$ cat src/rtl/sram1024x18_fifo_pkg.sv
// Shared constants and types for the sram1024x18 FIFO controller.
package sram1024x18_fifo_pkg;
   localparam int DEPTH   = 1024;
   localparam int ADDR_W  = 10;
   localparam int DATA_W  = 18;
   localparam int LEVEL_W = 11;

   typedef logic [ADDR_W-1:0]  addr_t;
   typedef logic [DATA_W-1:0]  data_t;
   typedef logic [LEVEL_W-1:0] level_t;
endpackage

$ cat src/rtl/sram1024x18_fifo_obuf.sv
// Two-entry first-word-fall-through buffer that absorbs the SRAM read latency.
module sram1024x18_fifo_obuf
   import sram1024x18_fifo_pkg::*;
(
   input  logic       clk,
   input  logic       flush,
   input  logic       rd_pend,
   input  data_t      ram_rdata_b,
   output logic       m_valid,
   input  logic       m_ready,
   output data_t      m_data,
   output logic [1:0] ob_cnt
);
   data_t ent0;
   data_t ent1;
   logic  pop;

   assign m_valid = (ob_cnt != 2'd0);
   assign m_data  = ent0;
   assign pop     = m_valid & m_ready;

   // The read scheduler guarantees a free slot whenever rd_pend is set,
   // so capture lands at the tail position left after this cycle's pop.
   always_ff @(posedge clk) begin
      if (flush) begin
         ob_cnt <= 2'd0;
      end else begin
         unique case ({pop, rd_pend})
            2'b10: begin
               ent0   <= ent1;
               ob_cnt <= ob_cnt - 2'd1;
            end
            2'b01: begin
               if (ob_cnt == 2'd0) ent0 <= ram_rdata_b;
               else                ent1 <= ram_rdata_b;
               ob_cnt <= ob_cnt + 2'd1;
            end
            2'b11: begin
               if (ob_cnt == 2'd2) begin
                  ent0 <= ent1;
                  ent1 <= ram_rdata_b;
               end else begin
                  ent0 <= ram_rdata_b;
               end
            end
            default: ;
         endcase
      end
   end
endmodule

$ cat src/rtl/sram1024x18_fifo_ctl.sv
// Ready/valid FIFO controller driving one sram1024x18 (port A write, port B read).
// Optional almost_full/almost_empty outputs under SRAM1024X18_FIFO_CTL_ALMOST_FLAGS_EN.
module sram1024x18_fifo_ctl
   import sram1024x18_fifo_pkg::*;
#(
   parameter int DATA_W = 18,
   parameter int ADDR_W = 10
`ifdef SRAM1024X18_FIFO_CTL_ALMOST_FLAGS_EN
   ,parameter int AF_LEVEL = 1020,
   parameter int AE_LEVEL = 4
`endif
)(
   input  logic              clk,
   input  logic              rst,
   input  logic              clr,
   input  logic              s_valid,
   output logic              s_ready,
   input  logic [DATA_W-1:0] s_data,
   output logic              m_valid,
   input  logic              m_ready,
   output logic [DATA_W-1:0] m_data,
   output logic [ADDR_W:0]   level,
`ifdef SRAM1024X18_FIFO_CTL_ALMOST_FLAGS_EN
   output logic              almost_full,
   output logic              almost_empty,
`endif
   output logic              ram_cen_a,
   output logic              ram_wen_a,
   output logic [ADDR_W-1:0] ram_addr_a,
   output logic [DATA_W-1:0] ram_wmsk_a,
   output logic [DATA_W-1:0] ram_wdata_a,
   output logic              ram_cen_b,
   output logic              ram_wen_b,
   output logic [ADDR_W-1:0] ram_addr_b,
   input  logic [DATA_W-1:0] ram_rdata_b
);
   localparam logic [ADDR_W:0] FULL_CNT = (ADDR_W+1)'(2**ADDR_W);

   logic [ADDR_W-1:0] wptr;
   logic [ADDR_W-1:0] rptr;
   logic [ADDR_W:0]   mem_cnt;
   logic [ADDR_W:0]   mem_cnt_nxt;
   logic              rd_pend;
   logic [1:0]        ob_cnt;
   logic [1:0]        occ;
   logic              flush;
   logic              push;
   logic              pop;
   logic              issue;

   assign flush   = rst | clr;
   assign s_ready = !flush && (mem_cnt != FULL_CNT);
   assign push    = s_valid & s_ready;
   assign pop     = m_valid & m_ready;
   assign occ     = ob_cnt + {1'b0, rd_pend};
   // A pop this cycle frees the slot a read issued now will land in.
   assign issue   = !flush && (mem_cnt != '0) && ((occ < 2'd2) || ((occ == 2'd2) && pop));

   assign ram_cen_a   = !push;
   assign ram_wen_a   = !push;
   assign ram_addr_a  = wptr;
   assign ram_wdata_a = s_data;
   assign ram_wmsk_a  = '0;
   assign ram_cen_b   = !issue;
   assign ram_wen_b   = 1'b1;
   assign ram_addr_b  = rptr;

   assign mem_cnt_nxt = mem_cnt + (ADDR_W+1)'(push) - (ADDR_W+1)'(issue);
   assign level       = mem_cnt + (ADDR_W+1)'(rd_pend) + (ADDR_W+1)'(ob_cnt);

   always_ff @(posedge clk) begin
      if (flush) begin
         wptr    <= '0;
         rptr    <= '0;
         mem_cnt <= '0;
         rd_pend <= 1'b0;
      end else begin
         if (push)  wptr <= wptr + ADDR_W'(1);
         if (issue) rptr <= rptr + ADDR_W'(1);
         mem_cnt <= mem_cnt_nxt;
         rd_pend <= issue;
      end
   end

   sram1024x18_fifo_obuf u_obuf (
      .clk         (clk),
      .flush       (flush),
      .rd_pend     (rd_pend),
      .ram_rdata_b (ram_rdata_b),
      .m_valid     (m_valid),
      .m_ready     (m_ready),
      .m_data      (m_data),
      .ob_cnt      (ob_cnt)
   );

`ifdef SRAM1024X18_FIFO_CTL_ALMOST_FLAGS_EN
   logic [1:0]      ob_cnt_nxt;
   logic [ADDR_W:0] level_nxt;

   assign ob_cnt_nxt = ob_cnt + {1'b0, rd_pend} - {1'b0, pop};
   assign level_nxt  = flush ? '0
                     : mem_cnt_nxt + (ADDR_W+1)'(issue) + (ADDR_W+1)'(ob_cnt_nxt);

   always_ff @(posedge clk) begin
      almost_full  <= (level_nxt >= (ADDR_W+1)'(AF_LEVEL));
      almost_empty <= (level_nxt <= (ADDR_W+1)'(AE_LEVEL));
   end
`endif

   // Reads only target stored words and writes only happen below full, so
   // both ports can never address the same word in one cycle.
   a_no_collision: assert property (@(posedge clk) disable iff (rst)
      !(!ram_cen_a && !ram_cen_b && (ram_addr_a == ram_addr_b)));
endmodule
$ cat config.mk
export PLATFORM = ihp-sg13g2
export DESIGN_NAME = sram1024x18_fifo_ctl
export DESIGN_NICKNAME = d
export VERILOG_FILES = /design/src/rtl/sram1024x18_fifo_pkg.sv /design/src/rtl/sram1024x18_fifo_obuf.sv /design/src/rtl/sram1024x18_fifo_ctl.sv
export SDC_FILE = /design/constraint.sdc
export NUM_CORES = 1
export LEC_CHECK = 0
export BUFFER_PORTS_ARGS = -buffer_cell sg13g2_buf_2
export CELL_PAD_IN_SITES_DETAIL_PLACEMENT = 2
export CELL_PAD_IN_SITES_GLOBAL_PLACEMENT = 2
export CORE_MARGIN = 20
export CORE_UTILIZATION = 37
export DETAILED_ROUTE_END_ITERATION = 8
export PLACE_DENSITY_LB_ADDON = 0.1
export SLEW_MARGIN = 10
export SYNTH_ARGS = -nofsm -noshare
export SYNTH_HDL_FRONTEND = slang
export SYNTH_SLANG_ARGS = --single-unit
$ cat constraint.sdc
create_clock -name clk -period 2.4 [get_ports clk]
set_input_delay 0.36 -clock clk [delete_from_list [all_inputs] [get_ports clk]]
set_output_delay 0.36 -clock clk [all_outputs]
set_load 0.01 [all_outputs]
# == Word level (Yosys, flattened, before mapping) ==
# Index checks and enable logic that the tools add are counted.
# totals
input_bits,41
wordCells,53
register_bits,70
output_inout_bits,91
# classes
n_reduce_logical,16
mux,7
n_addsub,9
n_lt_le_gt_ge,1
n_eq_ne,9
bitwise_logic,4
# op_table
operator,count
two-way mux 18 bit,4
one-hot mux 18 bit (3 select lines),1
one-hot mux 18 bit (2 select lines),1
adder 11 x 1 -> 11 bit,2
adder 10 x 1 -> 10 bit (second input constant),2
adder 11 x 2 -> 11 bit,1
inequality test 11 bit (second input constant),1
nonzero test 11 bit,1
subtractor 11 x 1 -> 11 bit,1
equality test 2 bit (second input constant),4
nonzero test 2 bit,3
logical AND 1 bit,4
inequality test 2 x 1 -> 1 bit (second input constant),2
one-hot mux 2 bit (2 select lines),1
AND reduction 4 bit,1
zero test 1 bit,3
AND reduction 3 bit,1
nonzero test 3 bit,1
adder 2 x 1 -> 2 bit,1
adder 2 x 1 -> 2 bit (second input constant),1
bitwise AND 1 bit,2
equality test 2 x 1 -> 1 bit (second input constant),1
zero test 2 bit,1
less-than comparator 2 bit (second input constant),1
other kinds (5),5

# == Logic depth before layout (Yosys ltp) ==
# Gate-level depths: netlist of run 1.
# logic_depth
word_depth,6
depth_mapped,10
depth_no_buf,6

# == Hierarchy ==
# A second synthesis of run 1 with hierarchy kept.
# unflattened
hier_cells,397
area_unflattened_um2,7215.8
# modules_own_cells
module,cells_per_inst,seq_area_each_um2,area_each_um2,instances
sram1024x18_fifo_ctl,279,1567.6,4042.4,1
sram1024x18_fifo_obuf,118,1861.6,3173.4,1

# == Least setup slack after synthesis of run 1 ==
# No wires, ideal clock.
# synth_timing
path_kind,flip-flop to output port
from,register mem_cnt[6]
to,output port ram_wen_a
t_arrival_ps,1099
path_stages_with_launch,8
slack_ps,941
required_time_ps,2040
n_path_buf,3
path_cell_list,dfrbpq_1 buf_16 or4_1 buf_4 nor4_2 nand2_1 nand2_1 buf_1
# synth_between
elab_chain_cells,4
# synth_lines
item,line,source
start: declaration,sram1024x18_fifo_ctl.sv:41,logic [ADDR_W:0] mem_cnt;
start signal: assignment,sram1024x18_fifo_ctl.sv:80,mem_cnt <= mem_cnt_nxt;
inequality test 11 bit,sram1024x18_fifo_ctl.sv:52,assign s_ready = !flush && (mem_cnt != FULL_CNT);
logical AND 1 bit,sram1024x18_fifo_ctl.sv:52,
bitwise AND 1 bit,sram1024x18_fifo_ctl.sv:53,assign push = s_valid & s_ready;
zero test 1 bit,--,
end: declaration,sram1024x18_fifo_ctl.sv:28,"output logic ram_wen_a,"
# No other way between the ends.

# == Final worst setup path of run 1 ==
# layout_timing
from,register u_obuf.ob_cnt[0]
to,output port level[7]
# layout_between
elab_chain_cells,1
# layout_lines
item,line,source
start: declaration,sram1024x18_fifo_obuf.sv:12,output logic [1:0] ob_cnt
start signal: assignment,sram1024x18_fifo_obuf.sv:31,ob_cnt <= ob_cnt - 2'd1;
start signal: assignment,sram1024x18_fifo_obuf.sv:36,ob_cnt <= ob_cnt + 2'd1;
adder 11 x 2 -> 11 bit,sram1024x18_fifo_ctl.sv:69,assign level = mem_cnt + (ADDR_W+1)'(rd_pend) + (ADDR_W+1)'(ob_cnt);
end: declaration,sram1024x18_fifo_ctl.sv:22,"output logic [ADDR_W:0] level,"
# No other way between the ends.

==> flow_summary.yaml, run 1 <==
timing:
  finalClockSkew_ns: 0.00798
  finalHoldViolations: 0
  worst_pin_slew_ns: 0.361
  finalCritPeriodShare_pct: 81.0
  drv_fanout: 1
  fin_setup_tns_ns: 0
  grt_setup_unrepaired: "false"
  relSlewSlack_pct: 85.6
  setup_viol: 0
  fmax_mhz: 515
  slew_violations: 0
  layout_min_cycle_time_ns: 1.94
synthesis:
  synth_top_area_share_pct: 46.5
  synth_ff_type: "dfrbpq_1"
  synth_most_common_cell: "dfrbpq_1"
  synthTopCellsByArea: "dfrbpq_1 (47%), mux2_1 (14%), buf_1 (4.7%)"
  yosysSeqAreaShare_pct: 46.5
  ys_warn_count: 1
  synthesis.area_um2: 7370
  synthDistinctLibCells: 34
  synth_commonest_cells: "dfrbpq_1 (70), mux2_1 (58), buf_1 (48)"
  synth_seq_cells: 70
  synth_cells: 419
  yosys.area.top_type: "dfrbpq_1"
  syn_area_per_cell_um2: 17.6
finish:
  final_nets: 592
  diodes: 0
  design_area_um2: 8960
  drive_gt1_share_pct: 18.1
  stdcell_count: 559
  syn_to_final_growth_pct: 21.5
critical_path:
  critical_path.max_fanout: 7
  cp.required_ns: 2.04
  reg2reg_depth: 6
  cpPeakStageDelay_ns: 0.25
  r2r_slack_ns: 0.72
  timing.rr.end: "mem_cnt[5]"
  crit_type: "reg -> out"
  endpoint: "level[7]"
  startpoint: "u_obuf.ob_cnt[0]"
  crit_chain: "buf_1 -> o21ai_1 -> nand3_1 -> and3_1 -> nand2_1 -> nor2_1 -> xor2_1 -> buf_2"
  r2r_start: "mem_cnt[6]"
  start_kind: "flip-flop"
  cp_slowest_cell: "and3_1"
  crit_path_end_kind: "primary output"
  cp.arrival_ns: 1.58
clock_network:
  cts_root_buffer: "buf_8"
  clkTransAtPathRegs_ns: 0.03
  cts-resized-gates: 0
  cts-buffers-inserted: 17
  holdBufCountCts: 0
  clock-sinks: 70
  htreeDepth: 4
  clk_latency_ns: 0.30
  cts_buffer_depth: 2
  cts_tree: "built"
  postCtsSetupRepairBufs: 0
drt:
  wl_metal3_mm: 6.33
  routed_via_density: 5.31
  via_count: 2967
  drt_iter0_drc: 91
  ant_nets: 0
  dr.pass1.iters: 4
  metal4_length_um: 100
  wl_metal2_mm: 8.16
  route.detailed.drc: 0
  drt-total-wl_mm: 14.6
  routedWlPerCell_um: 26.1
floorplanning:
  tap-cell-count: 0
  num_rows: 36
  dieWidth_um: 181
  ios: 132
  start_util_pct: 38.5
  dieArea_um2: 32800
  die_h_um: 181
  core_area_um2: 19100
placement:
  place_area_um2: 8150
  gp_congestion: 0.528
  portBuffers: 76
  dpl.cell_count: 532
  hpwl_mm: 11.8
hold_path:
  hp-class: "in -> reg"
grt:
  antenna_found_initial: 0
  grt_overflow: 0
  grtUsageTotal_pct: 6.19
  grt_max_degree: 17
  grt_pass1_wl_mm: 23.2
  first_global_vias: 3403
pwr:
  vdd_drop_max_mv: 5.25
  powerDensity_nw_per_um2: 486
  power.leakage_uw: 0.670
outcome:
  outcome: "finished with violations"
  violations: "fanout limit"
run:
  maxCapViolCount: 0
worst min-delay path by stage:
stage / startpoint / end / slack (ns) / depth (start not counted)
floorplan: u_obuf.ent1[10] / u_obuf.ent1[10] / 0.30 / 1
global placement: u_obuf.m_data[8] / u_obuf.m_data[8] / 0.31 / 1
detailed placement: u_obuf.m_data[13] / u_obuf.m_data[13] / 0.31 / 1
CTS: ram_rdata_b[16] / u_obuf.ent1[16] / 0.25 / 2
global route: ram_rdata_b[16] / u_obuf.ent1[16] / 0.25 / 2
finish: ram_rdata_b[13] / u_obuf.ent1[13] / 0.27 / 2
report_power, final:
part | total, uW | switching, uW | internal [uW]
clock | 1430 | 424 | 1010
sequential | 1940 | 92.5 | 1850
combinational | 982 | 493 | 489
metal layers:
metal / share of wire [%] / track usage (%) / vias up
Metal1: - / - / 1620
Metal3: 43 / 9.94 / 30
Metal4: 0.69 / 0.123 / 0
Metal2: 56 / 15.3 / 1317
Metal5: 0 / 0 / -
cell type report:
cell class / instances / area, um^2
flip-flops and latches: 70 / 3430
clock buffers: 17 / 749
repair buffers: 99 / 864
clock inverters: 10 / 54.4
fillers: 1246 / 10200
inverters: 11 / 59.9
multi-input cells: 263 / 3150
tie cells: 89 / 646
placed cells by master (no fill, tap or decap), types with 16 or more instances in the layout:
cell       n
xnor2_1   17
buf_2     76
mux2_1    58
tielo     18
nand2_1   18
nand3_1   26
nor2_1    32
inv_1     21
dfrbpq_1  70
xor2_1    16
tiehi     71
buf_16    16
buf_1     22
critical path: cells and delay by family, from the launching register on:
family | cells | cell delay (ns)
flip-flops | 1 | 0.20
AO/OA/AOI/OAI | 1 | 0.10
XOR/XNOR | 1 | 0.12
AND/OR/NAND/NOR | 4 | 0.61
buffers and inverters | 2 | 0.25
per-stage QoR:
stage	total power, uW	util, %	hold WS, ns	setup WS (ns)
after floorplan	2810	-	0.299	0.941
after global placement	2930	42.6	0.308	0.695
after detailed placement	2950	42.6	0.312	0.647
after CTS	4410	46.8	0.249	0.407
after global routing	4580	46.8	0.246	0.233
final	4350	46.8	0.270	0.457
sequential cells by signal, indices dropped and copies added, names as in the netlist:
name / count
ram_addr_b: 10
mem_cnt: 11
u_obuf.m_data: 18
u_obuf.ent1: 18
u_obuf.ob_cnt: 2
rd_pend: 1
ram_addr_a: 10
kinds of logic after synthesis:
| logic type | share of synthesized area, % |
|---|---|
| xor+xnor | 6.50 |
| mux | 14.3 |
| compound gates | 4.36 |
| buf+inv | 10.5 |
| other cells | 0.197 |
| flops | 46.5 |
| simple gates | 17.7 |
No activity file was read; power rests on OpenSTA's default activity.
==> inputs of run 2 (changes only) <==
- CORE_UTILIZATION: 37 -> 34
- clock period: 2.4 -> 1.9 ns (I/O delays scaled with it)
==> run 2 against run 1 <==
Compared with the run above: the run still ends with fanout limit unresolved; die area increased by 6.8%; via count grew 2.9%; power grew 27%; critical endpoint is now ram_cen_b; largest power group unchanged; highest routed layer unchanged.
==> flow_summary.yaml, run 2 (same netlist as run 1, synthesis figures left out) <==
floorplanning:
  core_area_um2: 21100
  die_h_um: 187
  ios: 132
  dieArea_um2: 35000
  start_util_pct: 34.9
  num_rows: 38
  dieWidth_um: 187
  tap-cell-count: 0
timing:
  finalClockSkew_ns: 0.00579
  setup_viol: 0
  layout_min_cycle_time_ns: 1.71
  finalCritPeriodShare_pct: 90.1
  worst_pin_slew_ns: 0.346
  relSlewSlack_pct: 86.2
  fin_setup_tns_ns: 0
  slew_violations: 0
  finalHoldViolations: 0
  fmax_mhz: 584
  fin_ws_ns: 0.189
  grt_setup_unrepaired: "false"
  drv_fanout: 1
critical_path:
  critical_path.max_fanout: 7
  start_kind: "flip-flop"
  crit_type: "reg -> out"
  cp.arrival_ns: 1.43
  startpoint: "rd_pend"
  cp.required_ns: 1.62
  r2r_slack_ns: 0.33
  r2r_start: "mem_cnt[5]"
  timing.rr.end: "mem_cnt[8]"
  crit_path_end_kind: "primary output"
  reg2reg_depth: 6
drt:
  top_layer: "Metal4"
  wl_metal2_mm: 8.22
  metal4_length_um: 76
  ant_nets: 0
  drt_iter0_drc: 82
  routedWlPerCell_um: 27.0
  route.detailed.drc: 0
  dr.pass1.iters: 4
  via_count: 3053
  wl_metal3_mm: 6.86
  drt-total-wl_mm: 15.2
  routed_via_density: 5.43
finish:
  final_nets: 595
  final_cell_mix: "buf_2 (78), tiehi (71), dfrbpq_1 (70)"
  drive_gt1_share_pct: 18.5
  fillCellCount: 1387
  layout_commonest_cell: "buf_2"
  design_area_um2: 8980
  diodes: 0
  syn_to_final_growth_pct: 21.8
grt:
  antenna_found_initial: 0
  grt_pass1_wl_mm: 24.1
  grt_max_degree: 17
  grtUsageTotal_pct: 5.99
  grt_overflow: 0
  first_global_vias: 3437
placement:
  portBuffers: 76
  dp_slack_ns: 0.249
  place_area_um2: 8140
  gp_congestion: 0.524
  hpwl_mm: 11.7
clock_network:
  cts_root_buffer: "buf_8"
  cts_buffer_depth: 2
  clkTransAtPathRegs_ns: 0.03
  clock-sinks: 70
  clk_latency_ns: 0.29
  cts-buffers-inserted: 17
  cts_tree: "built"
  htreeDepth: 4
  holdBufCountCts: 0
outcome:
  outcome: "finished with violations"
  violations: "fanout limit"
hold_path:
  hp-class: "in -> reg"
  whs_endpoint: "u_obuf.ent1[4]"
  min_from: "ram_rdata_b[4]"
  hold_depth: 2
pwr:
  powerDensity_nw_per_um2: 617
  total_power_uw: 5540
  power.leakage_uw: 0.794
  vdd_drop_max_mv: 17.5
run:
  maxCapViolCount: 0
run 2: cell count changes in the layout (fill, tap and decap cells not counted):
cell / delta
and3_1: -1
and3_2: +1
nand2_2: +1
buf_2: +2
nand2_1: -1
buf_4: -1
buf_1: +2
run 2: what timing repair did:
item,4_1_cts,5_1_grt
setup buffers,0,3
endpoints found under the setup margin,0,6
gates resized for setup,0,3
run 2: worst max-delay path, stage by stage (launching register included):
cell	delay (ns)
dfrbpq_1	0.22
nand2b_1	0.12
a22oi_1	0.21
and3_1	0.29
nand2_1	0.17
buf_2	0.13
run 2: area by class of cell:
cell class | count | area [um^2] | share of cell area (%)
tie | 89 | 646 | 7.19
clock buffer | 17 | 749 | 8.35
sequential | 70 | 3430 | 38.2
multi-input combinational | 263 | 3160 | 35.2
clock inverter | 10 | 54.4 | 0.606
timing repair buffer | 102 | 882 | 9.82
inverter | 11 | 59.9 | 0.667
run 2: per-layer routing:
metal	up-vias	GRT usage, %
Metal5	-	0
Metal4	0	0.101
Metal3	31	9.65
Metal2	1401	14.8
Metal1	1621	-
run 2: power by group:
part | switching [uW] | internal (uW)
clock network | 535 | 1270
registers | 117 | 2330
logic | 637 | 644
run 2: stage by stage:
| step | hold WS (ns) | utilization [%] | instances |
|---|---|---|---|
| floorplan | 0.299 | - | 506 |
| global placement | 0.309 | 38.6 | 532 |
| detailed placement | 0.310 | 38.6 | 532 |
| CTS | 0.173 | 42.4 | 559 |
| global route | 0.168 | 42.6 | 562 |
| finish | 0.193 | 42.6 | 562 |
run 2: how the worst max path moves through the flow:
| stage | end | slack, ns | depth (start not counted) |
|---|---|---|---|
| after global placement | u_obuf.ent1[14] | 0.30 | 7 |
| after floorplan | mem_cnt[5] | 0.47 | 10 |
| after detailed placement | u_obuf.ent1[14] | 0.25 | 7 |
| final | ram_cen_b | 0.19 | 5 |
| after CTS | level[7] | 0.02 | 8 |
| after global routing | level[7] | 0.02 | 8 |
==> inputs of run 3 (changes only) <==
- ABC_AREA: unset -> 1
- CORE_UTILIZATION: 34 -> 32
==> run 3 against run 2 <==
Compared with the run above: the run ends with fanout limit, setup timing unresolved; non-clock buffer count grew 45; cell area up 3.4%; largest cell class unchanged; critical path type unchanged; worst hold slack worse by 0.018 ns; first-iteration DRC count rose by 44%.
==> flow_summary.yaml, run 3 <==
pwr:
  clock_power_share_pct: 31.2
  powerDensity_nw_per_um2: 630
  p_int_uw: 4360
  p_seq_share_pct: 44.6
  power.leakage_uw: 0.762
  swShare_pct: 25.4
  p_sw_uw: 1490
  combPwrFrac_pct: 24.2
  vdd_drop_max_mv: 11.3
synthesis:
  yosys.area_share.simple_pct: 21.5
  syn_area_per_cell_um2: 14.9
  synth_most_common_cell: "dfrbpq_1"
  synth_ff_type: "dfrbpq_1"
  ys_warn_count: 1
  synth_comb_area_leader: "simple AND/OR/NAND/NOR gates"
  synthXorXnorAreaFrac_pct: 3.79
  synthTopCellsByArea: "dfrbpq_1 (50%), nand2_1 (6.7%), buf_1 (5.2%)"
  synthesis.area_um2: 6890
  yosysSeqAreaShare_pct: 49.7
  synth_cells: 464
  synthDistinctLibCells: 29
  synth_seq_cells: 70
  synth_commonest_cells: "dfrbpq_1 (70), nand2_1 (64), inv_1 (59)"
  synth_top_area_share_pct: 49.7
  yosys.area.top_type: "dfrbpq_1"
  synth_compound_area_share_pct: 9.46
  synthMuxAreaShare_pct: 4.74
timing:
  fmax_mhz: 497
  drv_fanout: 1
  slew_violations: 0
  grt_setup_unrepaired: "true"
  worst_pin_slew_ns: 0.395
  finalHoldViolations: 0
  finalClockSkew_ns: 0.0137
  setup_viol: 4
  fin_ws_ns: -0.112
  whs_ns: 0.174
  finalCritPeriodShare_pct: 106
  layout_min_cycle_time_ns: 2.01
  relSlewSlack_pct: 84.2
drt:
  routedWlPerCell_um: 24.4
  via_count: 3299
  drt-total-wl_mm: 16.5
  metal4_length_um: 49
  ant_nets: 0
  wl_metal3_mm: 6.85
  wl_metal2_mm: 9.59
  dr.pass1.iters: 4
  routed_via_density: 4.89
  route.detailed.drc: 0
  drt_iter0_drc: 118
grt:
  grt_overflow: 0
  grt_pass1_wl_mm: 25.3
  grt_max_degree: 17
  antenna_found_initial: 0
  grtUsageTotal_pct: 6.53
  first_global_vias: 3679
clock_network:
  cts_buffer_depth: 2
  clock-sinks: 70
  clkTransAtPathRegs_ns: 0.03
  cts_root_buffer: "buf_8"
  htreeDepth: 4
  clk_latency_ns: 0.30
  holdBufCountCts: 0
  cts_tree: "built"
  cts-buffers-inserted: 17
floorplanning:
  dieWidth_um: 187
  die_h_um: 187
  tap-cell-count: 0
  dieArea_um2: 34900
  start_util_pct: 32.8
  ios: 132
  num_rows: 38
  core_area_um2: 21000
critical_path:
  crit_path_end_kind: "primary output"
  cp.required_ns: 1.62
  critical_path.max_fanout: 2
  start_kind: "flip-flop"
  crit_type: "reg -> out"
  cp.arrival_ns: 1.73
outcome:
  violations: "fanout limit, setup timing"
  outcome: "finished with violations"
finish:
  final_nets: 708
  design_area_um2: 9280
  syn_to_final_growth_pct: 34.6
  layout_commonest_cell: "buf_2"
  diodes: 0
  drive_gt1_share_pct: 23.1
  utilization_pct: 44.1
  final_cell_mix: "buf_2 (83), tiehi (71), inv_1 (66), dfrbpq_1 (66), buf_1 (60)"
placement:
  dp_slack_ns: -0.133
  portBuffers: 76
  gp_congestion: 0.510
  place_area_um2: 8100
  hpwl_mm: 12.4
hold_path:
  hp-class: "in -> reg"
run:
  maxCapViolCount: 0
## run 3: timing repair
action | in CTS | in global routing
cloned | 0 | 0
pin swaps | 5 | 16
endpoints found under the setup margin | 5 | 17
setup buffers | 34 | 16
gates resized for setup | 11 | 14
## run 3: final timing paths
check | startpoint | endpoint | slack, ns | depth (start not counted)
hold / removal | ram_rdata_b[10] | u_obuf.m_data[10] | 0.17 | 3
hold reg to reg | ram_addr_b[9] | ram_addr_b[9] | 0.29 | 1
setup / recovery | u_obuf.ob_cnt[0] | level[10] | -0.11 | 15
setup reg to reg | u_obuf.ob_cnt[1] | mem_cnt[9] | 0.11 | 17
## run 3: metal layers
metal / up-vias / share of wire [%] / global-route usage (%)
Metal4: 0 / 0.30 / 0.104
Metal3: 20 / 42 / 9.79
Metal5: - / 0 / 0
Metal2: 1450 / 58 / 17.0
Metal1: 1829 / - / -
## run 3: power by group through the flow
stage / clock [uW] / combinational, uW / sequential [uW]
floorplan: 0 / 831 / 2650
global route: 1940 / 1620 / 2640
detailed placement: 0 / 1350 / 2620
finish: 1830 / 1410 / 2610
global placement: 0 / 1330 / 2610
CTS: 1870 / 1410 / 2610
## run 3: stage by stage
| stage | total power (uW) | TNS (ns) | cells |
|---|---|---|---|
| after floorplan | 3480 | 0 | 551 |
| after global placement | 3940 | 0 | 610 |
| after detailed placement | 3980 | -0.294 | 610 |
| after CTS | 5890 | -0.282 | 668 |
| after global routing | 6200 | -1.32 | 675 |
| final | 5850 | -0.435 | 675 |
## run 3: critical path, cell delays in order (launching register included)
cell      delay (ns)
dfrbpq_2        0.19
xnor2_1         0.11
o21ai_1         0.12
buf_1           0.10
nand2_2         0.04
o21ai_1         0.10
nand2_2         0.10
nor2_2          0.09
inv_2           0.05
nor2_2          0.08
inv_2           0.05
nor2_2          0.09
inv_2           0.04
nor2_2          0.06
xnor2_1         0.10
buf_2           0.10
## run 3: cells by family (layout without fill, tap and decap cells)
group | after synthesis | after routing
XOR/XNOR | 18 | 18
buffers and inverters | 114 | 238
AND/OR/NAND/NOR | 175 | 175
other | 2 | 89
flip-flops | 70 | 70
multiplexers | 18 | 18
AO/OA/AOI/OAI | 67 | 67
## run 3: final cells by class
type | count | area [um^2]
fillers | 1450 | 11700
flip-flops and latches | 70 | 3440
multi-input cells | 278 | 2770
repair buffers | 147 | 1260
clock buffers | 17 | 749
tie cells | 89 | 646
inverters | 64 | 363
clock inverters | 10 | 54.4
